--- src/rtl/writeback_if.sv ---
// Writeback stage bus: instruction/result inputs from the previous stage and
// register-file, redirect, trap and stall outputs. master drives the stage
// inputs; slave is the writeback stage itself.
// Handshake: WB_V qualifies every WB_* input on the rising clock edge. WB_STALL
// is the only back-pressure. While it is high the stage ignores its inputs, and
// the upstream stage must hold its instruction.
interface writeback_if;
    logic        WB_V;
    logic [31:0] WB_IR;
    logic [63:0] WB_NPC;
    logic [63:0] WB_ALU_RESULT;
    logic [63:0] WB_MEM_RESULT;
    logic [63:0] WB_CSRFD;
    logic        WB_PC_MUX;
    logic        WB_ECALL;
    logic [63:0] CSR_TVEC;
    logic        RF_WE;
    logic [4:0]  RF_DR;
    logic [63:0] RF_DATA;
    logic        BR_TAKEN;
    logic [63:0] BR_TARGET;
    logic        FLUSH;
    logic        TRAP_VALID;
    logic [63:0] TRAP_EPC;
    logic        WB_STALL;
    logic [63:0] INSTRET;
    logic [1:0]  DBG_STATE;

    modport master (
        output WB_V, WB_IR, WB_NPC, WB_ALU_RESULT, WB_MEM_RESULT, WB_CSRFD,
               WB_PC_MUX, WB_ECALL, CSR_TVEC,
        input  RF_WE, RF_DR, RF_DATA, BR_TAKEN, BR_TARGET, FLUSH, TRAP_VALID,
               TRAP_EPC, WB_STALL, INSTRET, DBG_STATE
    );

    modport slave (
        input  WB_V, WB_IR, WB_NPC, WB_ALU_RESULT, WB_MEM_RESULT, WB_CSRFD,
               WB_PC_MUX, WB_ECALL, CSR_TVEC,
        output RF_WE, RF_DR, RF_DATA, BR_TAKEN, BR_TARGET, FLUSH, TRAP_VALID,
               TRAP_EPC, WB_STALL, INSTRET, DBG_STATE
    );
endinterface

--- src/rtl/writeback.sv ---
// Writeback stage. It produces the register-file write, the branch redirect and
// the ECALL trap sequence (IDLE -> TRAP -> DRAIN -> IDLE).
// Optional feature macro: WB_INSTRET_EN enables the retired-instruction counter.
// When the macro is undefined, INSTRET reads as constant 0.
module writeback (
    input  logic  CLK,
    input  logic  RESET,
    writeback_if.slave wb
);
    localparam logic [1:0] IDLE  = 2'd0;
    localparam logic [1:0] TRAP  = 2'd1;
    localparam logic [1:0] DRAIN = 2'd2;

    localparam logic [6:0] OP_LUI    = 7'b0110111;
    localparam logic [6:0] OP_AUIPC  = 7'b0010111;
    localparam logic [6:0] OP_IMM    = 7'b0010011;
    localparam logic [6:0] OP_REG    = 7'b0110011;
    localparam logic [6:0] OP_IMM32  = 7'b0011011;
    localparam logic [6:0] OP_REG32  = 7'b0111011;
    localparam logic [6:0] OP_LOAD   = 7'b0000011;
    localparam logic [6:0] OP_JAL    = 7'b1101111;
    localparam logic [6:0] OP_JALR   = 7'b1100111;
    localparam logic [6:0] OP_SYSTEM = 7'b1110011;

    logic [1:0]  state_q, state_d;
    logic        rf_we_q, rf_we_d;
    logic [4:0]  rf_dr_q, rf_dr_d;
    logic [63:0] rf_data_q, rf_data_d;
    logic        br_taken_q, br_taken_d;
    logic [63:0] br_target_q, br_target_d;
    logic        flush_q, flush_d;
    logic        trap_valid_q, trap_valid_d;
    logic [63:0] trap_epc_q, trap_epc_d;

    logic [6:0]  opcode;
    logic [4:0]  rd;
    logic [2:0]  funct3;
    logic        writes_rd;
    logic [63:0] load_data;
    logic [63:0] result;
    logic        unused_ir;

    assign opcode    = wb.WB_IR[6:0];
    assign rd        = wb.WB_IR[11:7];
    assign funct3    = wb.WB_IR[14:12];
    assign unused_ir = ^wb.WB_IR[31:15];

    // Decode whether the instruction class writes a destination register
    always_comb begin
        writes_rd = 1'b0;
        case (opcode)
            OP_LUI, OP_AUIPC, OP_IMM, OP_REG, OP_IMM32, OP_REG32,
            OP_LOAD, OP_JAL, OP_JALR: writes_rd = 1'b1;
            OP_SYSTEM:                writes_rd = (funct3 != 3'b000);
            default:                  writes_rd = 1'b0;
        endcase
    end

    // Align and extend load data; the upper memory bits are don't-care
    always_comb begin
        load_data = wb.WB_MEM_RESULT;
        case (funct3)
            3'b000:  load_data = {{56{wb.WB_MEM_RESULT[7]}},  wb.WB_MEM_RESULT[7:0]};
            3'b001:  load_data = {{48{wb.WB_MEM_RESULT[15]}}, wb.WB_MEM_RESULT[15:0]};
            3'b010:  load_data = {{32{wb.WB_MEM_RESULT[31]}}, wb.WB_MEM_RESULT[31:0]};
            3'b100:  load_data = {56'd0, wb.WB_MEM_RESULT[7:0]};
            3'b101:  load_data = {48'd0, wb.WB_MEM_RESULT[15:0]};
            3'b110:  load_data = {32'd0, wb.WB_MEM_RESULT[31:0]};
            default: load_data = wb.WB_MEM_RESULT;
        endcase
    end

    // Select the register write data by instruction class
    always_comb begin
        result = wb.WB_ALU_RESULT;
        if (opcode == OP_LOAD)
            result = load_data;
        else if (opcode == OP_JAL || opcode == OP_JALR)
            result = wb.WB_NPC;
        else if (opcode == OP_SYSTEM && funct3 != 3'b000)
            result = wb.WB_CSRFD;
    end

    // Next-state and next-output logic; pulses default low, data fields hold
    always_comb begin
        state_d      = state_q;
        rf_we_d      = 1'b0;
        rf_dr_d      = rf_dr_q;
        rf_data_d    = rf_data_q;
        br_taken_d   = 1'b0;
        br_target_d  = br_target_q;
        flush_d      = 1'b0;
        trap_valid_d = 1'b0;
        trap_epc_d   = trap_epc_q;
        case (state_q)
            IDLE: begin
                rf_dr_d   = rd;
                rf_data_d = result;
                if (wb.WB_V && wb.WB_ECALL) begin
                    // ECALL wins over a simultaneous branch: no write, no redirect yet
                    state_d    = TRAP;
                    trap_epc_d = wb.WB_NPC - 64'd4;
                end else begin
                    rf_we_d     = wb.WB_V && writes_rd && (rd != 5'd0);
                    br_taken_d  = wb.WB_V && wb.WB_PC_MUX;
                    flush_d     = wb.WB_V && wb.WB_PC_MUX;
                    br_target_d = wb.WB_ALU_RESULT;
                end
            end
            TRAP: begin
                state_d      = DRAIN;
                trap_valid_d = 1'b1;
                br_taken_d   = 1'b1;
                flush_d      = 1'b1;
                br_target_d  = wb.CSR_TVEC;
            end
            DRAIN: begin
                state_d = IDLE;
            end
            default: begin
                state_d = IDLE;
            end
        endcase
    end

    // Output and state registers
    always_ff @(posedge CLK or posedge RESET) begin
        if (RESET) begin
            state_q      <= IDLE;
            rf_we_q      <= 1'b0;
            rf_dr_q      <= 5'd0;
            rf_data_q    <= 64'd0;
            br_taken_q   <= 1'b0;
            br_target_q  <= 64'd0;
            flush_q      <= 1'b0;
            trap_valid_q <= 1'b0;
            trap_epc_q   <= 64'd0;
        end else begin
            state_q      <= state_d;
            rf_we_q      <= rf_we_d;
            rf_dr_q      <= rf_dr_d;
            rf_data_q    <= rf_data_d;
            br_taken_q   <= br_taken_d;
            br_target_q  <= br_target_d;
            flush_q      <= flush_d;
            trap_valid_q <= trap_valid_d;
            trap_epc_q   <= trap_epc_d;
        end
    end

`ifdef WB_INSTRET_EN
    logic [63:0] instret_q, instret_d;

    // Count instructions retired in IDLE; ECALLs do not retire here
    always_comb begin
        instret_d = instret_q;
        if (state_q == IDLE && wb.WB_V && !wb.WB_ECALL)
            instret_d = instret_q + 64'd1;
    end

    // Retired-instruction counter, wraps naturally
    always_ff @(posedge CLK or posedge RESET) begin
        if (RESET)
            instret_q <= 64'd0;
        else
            instret_q <= instret_d;
    end

    assign wb.INSTRET = instret_q;
`else
    assign wb.INSTRET = 64'd0;
`endif

    assign wb.RF_WE      = rf_we_q;
    assign wb.RF_DR      = rf_dr_q;
    assign wb.RF_DATA    = rf_data_q;
    assign wb.BR_TAKEN   = br_taken_q;
    assign wb.BR_TARGET  = br_target_q;
    assign wb.FLUSH      = flush_q;
    assign wb.TRAP_VALID = trap_valid_q;
    assign wb.TRAP_EPC   = trap_epc_q;
    assign wb.WB_STALL   = (state_q != IDLE);
    assign wb.DBG_STATE  = state_q;
endmodule

--- src/flat_wrapper.sv ---
// flat-port wrapper written by rule: the top's interface ports become plain ports
module writeback_flat 
  (CLK, RESET, wb_WB_V, wb_WB_IR, wb_WB_NPC, wb_WB_ALU_RESULT, wb_WB_MEM_RESULT, wb_WB_CSRFD, wb_WB_PC_MUX, wb_WB_ECALL, wb_CSR_TVEC, wb_RF_WE, wb_RF_DR, wb_RF_DATA, wb_BR_TAKEN, wb_BR_TARGET, wb_FLUSH, wb_TRAP_VALID, wb_TRAP_EPC, wb_WB_STALL, wb_INSTRET, wb_DBG_STATE);
  writeback_if wb_i ();
  input  logic CLK;
  input  logic RESET;
  input wire logic [$bits(wb_i.WB_V)-1:0] wb_WB_V;
  input wire logic [$bits(wb_i.WB_IR)-1:0] wb_WB_IR;
  input wire logic [$bits(wb_i.WB_NPC)-1:0] wb_WB_NPC;
  input wire logic [$bits(wb_i.WB_ALU_RESULT)-1:0] wb_WB_ALU_RESULT;
  input wire logic [$bits(wb_i.WB_MEM_RESULT)-1:0] wb_WB_MEM_RESULT;
  input wire logic [$bits(wb_i.WB_CSRFD)-1:0] wb_WB_CSRFD;
  input wire logic [$bits(wb_i.WB_PC_MUX)-1:0] wb_WB_PC_MUX;
  input wire logic [$bits(wb_i.WB_ECALL)-1:0] wb_WB_ECALL;
  input wire logic [$bits(wb_i.CSR_TVEC)-1:0] wb_CSR_TVEC;
  output wire logic [$bits(wb_i.RF_WE)-1:0] wb_RF_WE;
  output wire logic [$bits(wb_i.RF_DR)-1:0] wb_RF_DR;
  output wire logic [$bits(wb_i.RF_DATA)-1:0] wb_RF_DATA;
  output wire logic [$bits(wb_i.BR_TAKEN)-1:0] wb_BR_TAKEN;
  output wire logic [$bits(wb_i.BR_TARGET)-1:0] wb_BR_TARGET;
  output wire logic [$bits(wb_i.FLUSH)-1:0] wb_FLUSH;
  output wire logic [$bits(wb_i.TRAP_VALID)-1:0] wb_TRAP_VALID;
  output wire logic [$bits(wb_i.TRAP_EPC)-1:0] wb_TRAP_EPC;
  output wire logic [$bits(wb_i.WB_STALL)-1:0] wb_WB_STALL;
  output wire logic [$bits(wb_i.INSTRET)-1:0] wb_INSTRET;
  output wire logic [$bits(wb_i.DBG_STATE)-1:0] wb_DBG_STATE;
  assign wb_i.WB_V = wb_WB_V;
  assign wb_i.WB_IR = wb_WB_IR;
  assign wb_i.WB_NPC = wb_WB_NPC;
  assign wb_i.WB_ALU_RESULT = wb_WB_ALU_RESULT;
  assign wb_i.WB_MEM_RESULT = wb_WB_MEM_RESULT;
  assign wb_i.WB_CSRFD = wb_WB_CSRFD;
  assign wb_i.WB_PC_MUX = wb_WB_PC_MUX;
  assign wb_i.WB_ECALL = wb_WB_ECALL;
  assign wb_i.CSR_TVEC = wb_CSR_TVEC;
  assign wb_RF_WE = wb_i.RF_WE;
  assign wb_RF_DR = wb_i.RF_DR;
  assign wb_RF_DATA = wb_i.RF_DATA;
  assign wb_BR_TAKEN = wb_i.BR_TAKEN;
  assign wb_BR_TARGET = wb_i.BR_TARGET;
  assign wb_FLUSH = wb_i.FLUSH;
  assign wb_TRAP_VALID = wb_i.TRAP_VALID;
  assign wb_TRAP_EPC = wb_i.TRAP_EPC;
  assign wb_WB_STALL = wb_i.WB_STALL;
  assign wb_INSTRET = wb_i.INSTRET;
  assign wb_DBG_STATE = wb_i.DBG_STATE;
  writeback u_core (.CLK(CLK), .RESET(RESET), .wb(wb_i));
endmodule
--- config.mk ---
export PLATFORM = asap7
export DESIGN_NAME = writeback_flat
export DESIGN_NICKNAME = d
export VERILOG_FILES = /design/src/rtl/writeback_if.sv /design/src/rtl/writeback.sv /design/src/flat_wrapper.sv
export SDC_FILE = /design/constraint.sdc
export NUM_CORES = 1
export LEC_CHECK = 0
export ABC_AREA = 1
export BUFFER_PORTS_ARGS = -buffer_cell BUFx2_ASAP7_75t_R
export CORE_ASPECT_RATIO = 0.7
export CORE_MARGIN = 1.5
export CORE_UTILIZATION = 53
export CORNER = BC
export DETAILED_ROUTE_END_ITERATION = 8
export HOLD_SLACK_MARGIN = 6.0
export PLACE_DENSITY = 0.87
export SYNTH_ARGS = -nofsm -noshare
export SYNTH_HDL_FRONTEND = slang
export SYNTH_SLANG_ARGS = --single-unit
--- constraint.sdc ---
# times in ps, capacitances in fF
create_clock -name CLK -period 550 [get_ports CLK]
set_input_delay 27.5 -clock CLK [delete_from_list [all_inputs] [get_ports CLK]]
set_output_delay 27.5 -clock CLK [all_outputs]
set_load 5 [all_outputs]
## Word level (Yosys, flattened, before mapping)

Index checks and enable logic that the tools add are counted.
W data, S select, Z words.

- $add $sub $neg: 1
- Equality and inequality tests: 18
- Multiplexer cells: 14
- Reductions and logical operators: 15

Operators by type and width:

| operator | count |
|---|---|
| $pmux W64 S6 | 1 |
| $mux W64 | 4 |
| $pmux W64 S2 | 1 |
| $sub A64 B3 Y64 const B | 1 |
| $eq A7 B5 Y1 const B | 3 |
| $eq A7 B6 Y1 const B | 3 |
| $eq A7 B7 Y1 const B | 3 |
| $eq A3 B3 Y1 const B | 3 |
| $reduce_or A9 Y1 | 1 |
| $eq A7 B2 Y1 const B | 1 |
| $logic_and A1 B1 Y1 | 5 |
| $reduce_bool A5 Y1 | 1 |
| $mux W1 | 4 |
| $pmux W1 S2 | 2 |
| $pmux W2 S2 | 1 |
| $reduce_and A2 Y1 | 2 |
| $reduce_bool A2 Y1 | 2 |
| $eq A3 B1 Y1 const B | 1 |
| $eq A3 B2 Y1 const B | 1 |
| $logic_not A3 Y1 | 1 |
| $reduce_bool A3 Y1 | 1 |
| $eq A2 B1 Y1 const B | 1 |
| $logic_not A2 Y1 | 1 |
| $mux W2 | 1 |
| 3 further kinds | 3 |

- Bits in registers: 202
- Input port bits: 357
- Output and inout bits: 268
- Word-level logic and storage cells: 56

## Logic depth before layout (Yosys ltp)

Gate-level depths: netlist (run 1).

- Word-level depth: 7
- Mapped depth: 11
- Mapped depth without buffers: 9

## Worst setup path after synthesis (run 1)

Ideal clock, no wire load.

- Kind: flip-flop to flip-flop
- From: register u_core.state_q[1] (netlist: u_core.wb.DBG_STATE[1])
- To: register u_core.br_target_q[0] (netlist: u_core.wb.BR_TARGET[0])
- Library setup time: 14.8 ps
- Arrival: 187.3 ps
- Required time: 535.2 ps
- Slack: 347.9 ps
- Stages on the path, launching flop included: 9
- Path buffers: 2
- Period minus slack after synthesis: 202.1 ps
- Cells stage by stage: DFFASRHQNx1 > INVx2 > NOR2x1 > INVx1 > BUFx2 > BUFx2 > AO21x1 > AND3x1 > AO21x1

- Word-level cells in the longest chain between the ends: 3
- Elaborated cells between the ends (all ways): 6
- Classes of those cells: eq/ne (2); mux (1); reduce/logical (3)

Ends and longest elaborated chain:

| what | RTL line | source |
|---|---|---|
| from (decl) | writeback.sv:25 | `logic [1:0] state_q, state_d;` |
| from (signal assigned) | writeback.sv:139 | `state_q <= state_d;` |
| $logic_not A2 Y1 or $eq A2 B1 Y1 (tied branches) | writeback.sv:95 | `case (state_q)` |
| $ne A2 B2 Y1 (no source line) or $reduce_bool A2 Y1 (tied branches) | -- |  |
| $reduce_and A2 Y1 (no source line) | -- |  |
| to (signal assigned) | writeback.sv:144 | `br_target_q <= br_target_d;` |
| to (decl) | writeback.sv:30 | `logic [63:0] br_target_q, br_target_d;` |

Several ways; a longest one is shown, not always the timed one.
A chain may end at the register's enable or synchronous reset.

## Final worst setup path (run 1)

- From: register u_core.state_q[0] (netlist: u_core.wb.DBG_STATE[0])
- To: register u_core.br_target_q[48] (netlist: u_core.wb.BR_TARGET[48])

The elaborated chain is that of the path after synthesis.

==> results.md, run 1 <==
* Hold buffer count at CTS at 481
* CTS-repair resized insts at 0
* Critical path class: flip-flop to flip-flop
* Part of the Yosys area used for sequential elements at 32.34%
* Dpl hpwl at 6211 um
* Detailed Route WL at 8868 um
* 1st-iter DRT viols at 642
* Synth area leaders: DFFASRHQNx1, OAI21x1, NAND2x1, NOR2x1, INVx1
* Setup WS pre-CTS at 144.9 ps
* CTS buffer count at 13
* Minimum clock period after layout at 418.2 ps
* Clock Root Buffer: BUFx8
* Crit-path max FO at 45
* WL per Instance at 2.602 um
* GP Congestion at 0.6392
* Max Cap Viol at 0
* Routed wl M4 at 1587 um
* Gr usage total at 17.51%
* Largest area contributor in the netlist: DFFASRHQNx1
* Hold slack at 5.966 ps
* # port buffers at 543
* M3 wire len at 4296 um
* Via count at 24.05k
* Most common cell after layout, fill and taps aside: BUFx2
* Worst EP arrival at 467 ps
* RSZ-0062 raised after global routing: no
* Syn Area/Cell at 0.1135 um2
* Post-DR vias/cell at 7.058
* Critical Path RT at 599 ps
* Area growth, synth to finish at 35.85%
* Setup TNS Final at 0 ps
* Synth warn at 1
* Netlist cell types at 36
* Clock Path Buffers at 3
* Clk_skew at 3.918 ps
* Largest net degree at the start of global routing at 105
* Nets at 3,597
* Core box area at 442.6 um2
* Die area at 584.5 um2
* Setup violations, final at 0
* Clk sinks at 202
* Grt ovf at 0
* Fillcell total at 1,774
* Pwr/cell area at 6212 nW/um2
* Endpoint class of the critical path: flip-flop
* CTS tree: done
* Synth Register Bits at 202
* Slew margin rel. at 10.59%
* Worst skew pair latency at 62 ps
* Most frequent cells in the layout: BUFx2, INVx1, OAI21x1
* Max Freq at 2391 MHz
* Vias in the first global route at 22.35k
* Share of layout cells above drive strength 1 at 37.53%
* Worst IR Drop VDD at 0.002668 V
* Antenna diodes at 0
* DRC at 0
* Leak at 157.3 nW
* # IOs at 625
* Final setup margin at 131.8 ps
* Mapped Cells at 2,087
* Fin crit share at 76.03%
* First-pass GRT wire length at 12,910 um
* Hold Vio Cnt, Final at 0
* Slew @ Worst Pin at 286.1 ps
* Clock-pin transition on the worst setup and hold timing paths at 17 ps
* Final count of pins violating max slew at 0
* DR pass1 iterations at 4
* Post-DRT Antenna Nets at 0
* Min-delay worst type: primary input to flip-flop
* Std cell rows at 65
* H-tree depth at 1
* M2 Wirelength at 2342 um
* Synth top area share at 32.34%
* Status: completed
* DIE WIDTH at 28.26 um
* Startpoint Class: flip-flop
* Height of the die at 20.68 um
* Initial Util at 53.50%
* Synthesized area at 236.8 um2
* Post-CTS setup buffer count at 0
## cell type report
type,instances,area (um2),share of cell area (%)
Sequential cell,202,76.57,23.81
Multi-Input combinational cell,1280,127.4,39.62
Inverter,422,18.57,5.775
Tie cell,266,11.63,3.617
Clock inverter,3,0.8165,0.2538
Timing Repair Buffer,1055,77.58,24.12
Clock buffer,17,4.287,1.333
Tap cell,163,4.753,1.478
## metal layers
layer,part of all wire (%),track usage [%],vias to the layer above
M7,0,0,-
M6,0.034,0,0
M5,7.2,6.721,4
M4,18,8.057,564
M3,48,36.27,2772
M2,26,34.62,12260
M1,-,-,8451
## critical path, cell delays in order, from the launching register on
cell and delay, ps:
DFFASRHQNx1 67, AND2x4 39, AND3x4 44, INVx2 55
NAND2x2 86, BUFx3 52, OA21x2 28
## registers in the layout (all words and copies together) (netlist names)
| register | cells |
|---|---|
| u_core.wb.TRAP_VALID | 1 |
| u_core.wb.RF_DR | 5 |
| u_core.wb.BR_TARGET | 64 |
| u_core.wb.TRAP_EPC | 64 |
| u_core.wb.RF_WE | 1 |
| u_core.wb.BR_TAKEN | 1 |
| u_core.wb.RF_DATA | 64 |
| u_core.wb.DBG_STATE | 2 |
## per-stage QoR
stage	util, %	cells	instance area [um2]	total power [W]
finish	72.68	3408	321.7	0.001998
global route	72.68	3408	321.7	0.002034
CTS	72.53	3399	321.0	0.001959
detailed placement	63.46	2898	280.8	0.001428
global placement	63.46	2898	280.8	0.001421
floorplan	-	2351	248.3	0.001215
## worst paths after layout
| path | from | end | slack, ps | cells past startpoint |
|---|---|---|---|---|
| worst min register to register | u_core.wb.TRAP_EPC[11]$_DFFE_PP0P_ | u_core.wb.TRAP_EPC[11]$_DFFE_PP0P_ | 38 | 1 |
| min in group asynchronous | RESET | u_core.wb.TRAP_EPC[54]$_DFFE_PP0P_ | 10 | 5 |
| max in group asynchronous | RESET | u_core.wb.RF_DR[4]$_DFFE_PP0P_ | 383 | 6 |
| worst min-delay path | wb_WB_CSRFD[62] | u_core.wb.RF_DATA[62]$_DFFE_PP0P_ | 6 | 6 |
| worst max register to register | u_core.wb.DBG_STATE[0]$_DFFE_PP0P_ | u_core.wb.BR_TARGET[48]$_DFFE_PP0P_ | 132 | 6 |
| worst max-delay path | u_core.wb.DBG_STATE[0]$_DFFE_PP0P_ | u_core.wb.BR_TARGET[48]$_DFFE_PP0P_ | 132 | 6 |
## power by group
| part | leakage [nW] | switching, W | internal (W) | total, W |
|---|---|---|---|---|
| clock network | 4.58 | 0.000221 | 0.000222 | 0.000443 |
| logic | 129 | 0.000540 | 0.000375 | 0.000915 |
| registers | 23.6 | 0.0000625 | 0.000578 | 0.000640 |
| total | 157 | 0.000823 | 0.00117 | 0.00200 |
## cell usage after synthesis, drive strengths merged
| library cell | number |
|---|---|
| AND2 | 44 |
| TIEHI | 1 |
| AO21 | 145 |
| OAI22 | 8 |
| DFFASRHQN | 202 |
| OA21 | 64 |
| OR4 | 1 |
| OA211 | 1 |
| NOR2 | 239 |
| TIELO | 1 |
| AOI211 | 2 |
| OAI21 | 289 |
| OA22 | 1 |
| NAND3 | 5 |
| AO22 | 1 |
| AND3 | 111 |
| INV | 422 |
| AOI21 | 94 |
| XOR2 | 12 |
| AOI22 | 6 |
| NOR3 | 1 |
| OR5 | 1 |
| OR2 | 3 |
| NAND2 | 251 |
| BUF | 181 |
| XNOR2 | 1 |
## kinds of logic after synthesis
group / Yosys count / share of synthesized area, %
AND/OR/NAND/NOR: 656 / 24.71
AO/OA/AOI/OAI: 611 / 28.16
buffers and inverters: 603 / 13.87
flip-flops: 202 / 32.34
XOR/XNOR: 13 / 0.8805
other: 2 / 0.03695
Note: power is estimated with default switching activity, not from simulation.
==> run 2: changes to the inputs <==
- clock period: 550 -> 385 ps (I/O delays scaled with it)
==> results.md, run 2 (synthesis results as in run 1) <==
* Status: finished, violations left (was completed)
* Violated checks: max-slew violations
* Setup violations, final at 0 (unchanged)
* CTS buffer count at 13 (unchanged)
* Clk sinks at 202 (unchanged)
* Worst EP arrival at 436 ps (was 467 ps)
* Setup WS pre-CTS at 54.23 ps (was 144.9 ps)
* Fin crit share at 98.36% (was 76.03%)
* Setup TNS Final at 0 ps (unchanged)
* Post-CTS setup buffer count at 0 (unchanged)
* # port buffers at 543 (unchanged)
* Clock Root Buffer: BUFx8 (unchanged)
* Hold Vio Cnt, Final at 0 (unchanged)
* Worst skew pair latency at 62 ps (about the same)
* Minimum clock period after layout at 378.7 ps (was 418.2 ps)
* Nets at 3,812 (was 3,597)
* FF/Latch Area at 76.57 um2 (unchanged)
* DP Area at 282.7 um2 (was 280.8 um2)
* Critical path class: flip-flop to flip-flop (unchanged)
* Final setup margin at 6.316 ps (was 131.8 ps)
* Post-DRT Antenna Nets at 0 (unchanged)
* Startpoint Class: flip-flop (unchanged)
* Slew @ Worst Pin at 322.5 ps (was 286.1 ps)
* WL per Instance at 2.747 um (was 2.602 um)
* Antenna diodes at 0 (unchanged)
* Dpl hpwl at 6296 um (was 6211 um)
* Core box area at 442.6 um2 (unchanged)
* Max Cap Viol at 0 (unchanged)
* Detailed Route WL at 9948 um (was 8868 um)
* Critical path's slowest cell: NAND2x2 (unchanged)
* Pwr/cell area at 8767 nW/um2 (was 6212 nW/um2)
* Largest net degree at the start of global routing at 104 (was 105)
* Final Instance Area at 337.9 um2 (was 321.7 um2)
* DRC at 0 (unchanged)
* Leak at 169.2 nW (was 157.3 nW)
* Via count at 26.28k (was 24.05k)
* Min-delay worst type: primary input to flip-flop (unchanged)
* Slew margin rel. at -0.7901% (was 10.59%)
* Most common cell after layout, fill and taps aside: BUFx2 (unchanged)
* Clk_skew at 4.472 ps (was 3.918 ps)
* Share of layout cells above drive strength 1 at 41.40% (was 37.53%)
* Slowest Stage Delay on Critical Path at 105 ps (was 86 ps)
* Critical Path RT at 442 ps (was 599 ps)
* Endpoint class of the critical path: flip-flop (unchanged)
* 1st-iter DRT viols at 824 (was 642)
* Std cell rows at 65 (unchanged)
* Area of the multi-input gates at 127.4 um2 (unchanged)
* Max Freq at 2641 MHz (was 2391 MHz)
* Initial Util at 53.50% (unchanged)
* Worst IR Drop VDD at 0.005023 V (was 0.002668 V)
* Area growth, synth to finish at 42.72% (was 35.85%)
* CTS-repair resized insts at 0 (unchanged)
* DIE WIDTH at 28.26 um (unchanged)
* RSZ-0062 raised after global routing: no (unchanged)
* Gr usage total at 18.24% (was 17.51%)
* Hold buffer count at CTS at 587 (was 481)
* Most frequent cells in the layout: BUFx2, INVx1, OAI21x1 (unchanged)
* Crit-path max FO at 103 (was 45)
* Clock-pin transition on the worst setup and hold timing paths at 16 ps (was 17 ps)
* CTS tree: done (unchanged)
* Hold slack at 7.025 ps (was 5.966 ps)
* Final count of pins violating max slew at 6 (was 0)
* H-tree depth at 1 (unchanged)
* DR pass1 iterations at 5 (was 4)
* First-pass GRT wire length at 13,380 um (was 12,910 um)
* # IOs at 625 (unchanged)
* Die area at 584.5 um2 (unchanged)
* Vias in the first global route at 23.33k (was 22.35k)
* Grt ovf at 0 (unchanged)
* GP Congestion at 0.6301 (was 0.6392)
* Height of the die at 20.68 um (unchanged)
* Fillcell total at 1,640 (was 1,774)
* Post-DR vias/cell at 7.254 (was 7.058)
* Crit-path cells: BUFx6f, NAND2x2, BUFx6f, AOI211x1, BUFx2, AO21x1, BUFx2 (was AND2x4, AND3x4, INVx2, NAND2x2, BUFx3, OA21x2)
* Clock Path Buffers at 3 (unchanged)
-- run 2: per-layer routing --
layer  global-route usage [%]  vias up  wire (um)
M3                      38.27     3507       4846
M4                      8.943      757       1851
M7                          0        -          4
M2                      34.53    13110       2386
M6                    0.09522        2         21
M1                          -     8880          -
M5                      7.402       20        839
-- run 2: stage by stage --
step,total power (W),std cells,util [%]
finish,0.002963,3622,76.36
global route,0.003008,3622,76.36
CTS,0.002849,3517,74.63
detailed placement,0.002048,2911,63.87
global placement,0.002035,2911,63.87
floorplan,0.001730,2351,-
-- run 2: final timing paths --
| check | start | cells after the start | to | slack, ps |
|---|---|---|---|---|
| max in group asynchronous | RESET | 6 | u_core.wb.TRAP_EPC[2]$_DFFE_PP0P_ | 224 |
| worst min-delay path | wb_WB_CSRFD[0] | 6 | u_core.wb.RF_DATA[0]$_DFFE_PP0P_ | 7 |
| min in group asynchronous | RESET | 5 | u_core.wb.RF_DATA[59]$_DFFE_PP0P_ | 9 |
| worst min register to register | u_core.wb.TRAP_EPC[48]$_DFFE_PP0P_ | 1 | u_core.wb.TRAP_EPC[48]$_DFFE_PP0P_ | 39 |
| worst max-delay path | u_core.wb.DBG_STATE[1]$_DFFE_PP0P_ | 7 | u_core.wb.BR_TARGET[15]$_DFFE_PP0P_ | 6 |
| worst max register to register | u_core.wb.DBG_STATE[1]$_DFFE_PP0P_ | 7 | u_core.wb.BR_TARGET[15]$_DFFE_PP0P_ | 6 |
-- run 2: area by class of cell --
type / count / area share (%)
tie cells: 266 / 3.443
well taps: 163 / 1.407
multi-input cells: 1280 / 37.71
inverters: 422 / 5.501
repair buffers: 1270 / 27.86
flip-flops and latches: 202 / 22.66
clock buffers: 19 / 1.419
-- run 2: power breakdown --
part	switching, W	total (W)	internal (W)
logic	0.000808	0.00140	0.000590
clock network	0.000301	0.000646	0.000345
registers	0.0000926	0.000918	0.000826
total	0.00120	0.00296	0.00176
-- run 2: worst max-delay path: cells and delay by family, from the launching register on --
family,cells,cell delay [ps]
DFF,1,52
AOI/OAI and AO/OA,2,29
and+or+nand+nor,1,105
buffers and inverters,4,105
==> run 3: changes to the inputs <==
- BUFFER_PORTS_ARGS: -buffer_cell BUFx2_ASAP7_75t_R -> default
- CORE_UTILIZATION: 53 -> 60
- DONT_BUFFER_PORTS: default -> 1
- PLACE_DENSITY: 0.87 -> 0.82
==> results.md, run 3 (synthesis results as in run 1) <==
* Status: completed (was finished, violations left)
* Slew @ Worst Pin at 273.1 ps (was 322.5 ps)
* Die area at 524.7 um2 (was 584.5 um2)
* Largest net degree at the start of global routing at 104 (unchanged)
* Pwr/cell area at 8780 nW/um2 (was 8767 nW/um2)
* Most Used Layer, Global Route: M3 (unchanged)
* Grt ovf at 0 (unchanged)
* M2 Usage GRT at 33.19% (was 34.53%)
* # port buffers at 0 (was 543)
* Worst IR Drop VDD at 0.005258 V (was 0.005023 V)
* Area growth, synth to finish at 33.76% (was 42.72%)
* Gr usage total at 17.54% (was 18.24%)
* Hold Vio Cnt, Final at 0 (unchanged)
* RSZ-0062 raised after global routing: no (unchanged)
* Min-delay worst type: primary input to asynchronous set/reset pin (was primary input to flip-flop)
* Leak at 157.9 nW (was 169.2 nW)
* Post-CTS setup buffer count at 0 (unchanged)
* PnR Total Power at 0.002781 W (was 0.002963 W)
* Nets at 3,541 (was 3,812)
* Core box area at 390.4 um2 (was 442.6 um2)
* Clk sinks at 202 (unchanged)
* Endpoint class of the critical path: flip-flop (unchanged)
* CTS buffer count at 12 (was 13)
* Clock-pin transition on the worst setup and hold timing paths at 20 ps (was 16 ps)
* Crit-path leading delay family: simple AND/OR/NAND/NOR gates (unchanged)
* WP buf/inv at 3 (was 4)
* Fin crit share at 85.74% (was 98.36%)
* Slowest Stage Delay on Critical Path at 69 ps (was 105 ps)
* Share of layout cells above drive strength 1 at 36.46% (was 41.40%)
* CTS tree: done (unchanged)
* Detailed Route WL at 10,100 um (was 9948 um)
* Clk_skew at 3.358 ps (was 4.472 ps)
* H-tree depth at 1 (unchanged)
* Initial Util at 60.64% (was 53.50%)
* GP Congestion at 0.6528 (was 0.6301)
* Crit-path cells: AND2x4, AND3x4, INVx2, NAND2x2, BUFx3, NAND2x1, OA21x2, BUFx2 (was BUFx6f, NAND2x2, BUFx6f, AOI211x1, BUFx2, AO21x1, BUFx2)
* Vias in the first global route at 19.54k (was 23.33k)
* Slew margin rel. at 14.64% (was -0.7901%)
* Std cell rows at 61 (was 65)
* First-pass GRT wire length at 11,440 um (was 13,380 um)
* Crit-path max FO at 35 (was 103)
* WL per Instance at 3.049 um (was 2.747 um)
* DRC at 0 (unchanged)
* Worst skew pair latency at 61 ps (was 62 ps)
* 1st-iter DRT viols at 843 (was 824)
* Routed wl M4 at 1986 um (was 1851 um)
* Clock Root Buffer: BUFx8 (unchanged)
* Reg2reg start: u_core.wb.DBG_STATE[0]$_DFFE_PP0P_ (was u_core.wb.DBG_STATE[1]$_DFFE_PP0P_)
* Setup TNS Final at 0 ps (unchanged)
* M3 wire len at 4843 um (was 4846 um)
* Post-DRT Antenna Nets at 0 (unchanged)
* M4 usage at 9.414% (was 8.943%)
* Via count at 25.76k (was 26.28k)
* Critical path class: flip-flop to flip-flop (unchanged)
* Fillcell total at 1,200 (was 1,640)
* Dpl hpwl at 5817 um (was 6296 um)
* DIE WIDTH at 26.74 um (was 28.26 um)
* Max Freq at 3029 MHz (was 2641 MHz)
* Height of the die at 19.62 um (was 20.68 um)
* Dpl cells at 2,321 (was 2,911)
* Max Cap Viol at 0 (unchanged)
* Post-DR vias/cell at 7.777 (was 7.254)
* Critical path's slowest cell: DFFASRHQNx1 (was NAND2x2)
* Startpoint Class: flip-flop (unchanged)
* Worst EP arrival at 379 ps (was 436 ps)
* Critical Path RT at 434 ps (was 442 ps)
* Minimum clock period after layout at 330.1 ps (was 378.7 ps)
* Clock Path Buffers at 3 (unchanged)
* Most common cell after layout, fill and taps aside: BUFx2 (unchanged)
* M2 Wirelength at 2219 um (was 2386 um)
* Final core occ at 81.12% (was 76.36%)
* # IOs at 625 (unchanged)
* Worst Setup SP: u_core.wb.DBG_STATE[0]$_DFFE_PP0P_ (was u_core.wb.DBG_STATE[1]$_DFFE_PP0P_)
* Finished Layout Cells at 3,312 (was 3,622)
* DR pass1 iterations at 4 (was 5)
* M3 usage in global routing at 35.81% (was 38.27%)
* Final count of pins violating max slew at 0 (was 6)
* Most frequent cells in the layout: BUFx2, INVx1, OAI21x1 (unchanged)
* Setup violations, final at 0 (unchanged)
* Antenna diodes at 0 (unchanged)
[run 3: cell count changes in the layout (fill, tap and decap cells not counted)]
cell     previous run  this run
BUFx2            1236       971
BUFx6f             18        15
BUFx12              2         0
BUFx3              17        14
INVx3               2         4
BUFx8               6         5
BUFx16f            10        11
INVx4               1         3
[run 3: final timing paths]
path                                                       end  slack [ps]  depth (start not counted)
setup reg to reg           u_core.wb.BR_TARGET[52]$_DFFE_PP0P_          55                          8
max in group asynchronous  u_core.wb.BR_TARGET[23]$_DFFE_PP0P_         308                          5
min in group CLK           u_core.wb.BR_TARGET[53]$_DFFE_PP0P_           7                          5
hold / removal               u_core.wb.RF_DATA[40]$_DFFE_PP0P_           6                          5
setup / recovery           u_core.wb.BR_TARGET[52]$_DFFE_PP0P_          55                          8
hold reg to reg             u_core.wb.TRAP_EPC[44]$_DFFE_PP0P_          39                          1
[run 3: final cells by class]
type                    count  area, um2  area share, %
well taps                 122      3.558          1.123
tie cells                 266      11.63          3.674
inverters                 422      18.59          5.869
clock buffers              16      4.053          1.280
clock inverters             4     0.3208         0.1013
flip-flops and latches    202      76.57          24.18
repair buffers           1000      74.55          23.54
multi-input cells        1280      127.4          40.24
[run 3: worst register-to-register path, stage delays in order (launching register included)]
cell,delay [ps]
DFFASRHQNx1,69
AND2x4,28
AND3x4,19
INVx2,46
NAND2x2,48
BUFx3,53
NAND2x1,24
OA21x2,19
BUFx2,14
[run 3: per-stage QoR]
| stage | hold WS, ps | setup slack (ps) | area (um2) |
|---|---|---|---|
| 6_report | 5.887 | 54.91 | 316.7 |
| 5_1_grt | 2.781 | 48.53 | 316.7 |
| 4_1_cts | -26.02 | 72.24 | 280.0 |
| 3_5_place_dp | 21.46 | 91.92 | 241.2 |
| 3_3_place_gp | 21.35 | 95.72 | 241.2 |
| 2_1_floorplan | 18.89 | 179.3 | 248.3 |
[run 3: what timing repair did]
action,4_1_cts,5_1_grt
endpoints found under the hold margin,271,179
hold buffers,471,499
endpoints found under the setup margin,0,0
[run 3: report_power, final]
group	total [W]	internal (W)	switching (W)	leakage, nW
sequential	0.000921	0.000824	0.0000967	23.6
clock	0.000597	0.000296	0.000301	4.19
combinational	0.00126	0.000496	0.000766	130
[run 3: metal layers]
layer | part of all wire, % | vias to the layer above
M1 | - | 8340
M2 | 22 | 12670
M3 | 48 | 3817
M4 | 20 | 907
M5 | 10 | 24
M6 | 0.18 | 2
M7 | 0.050 | -
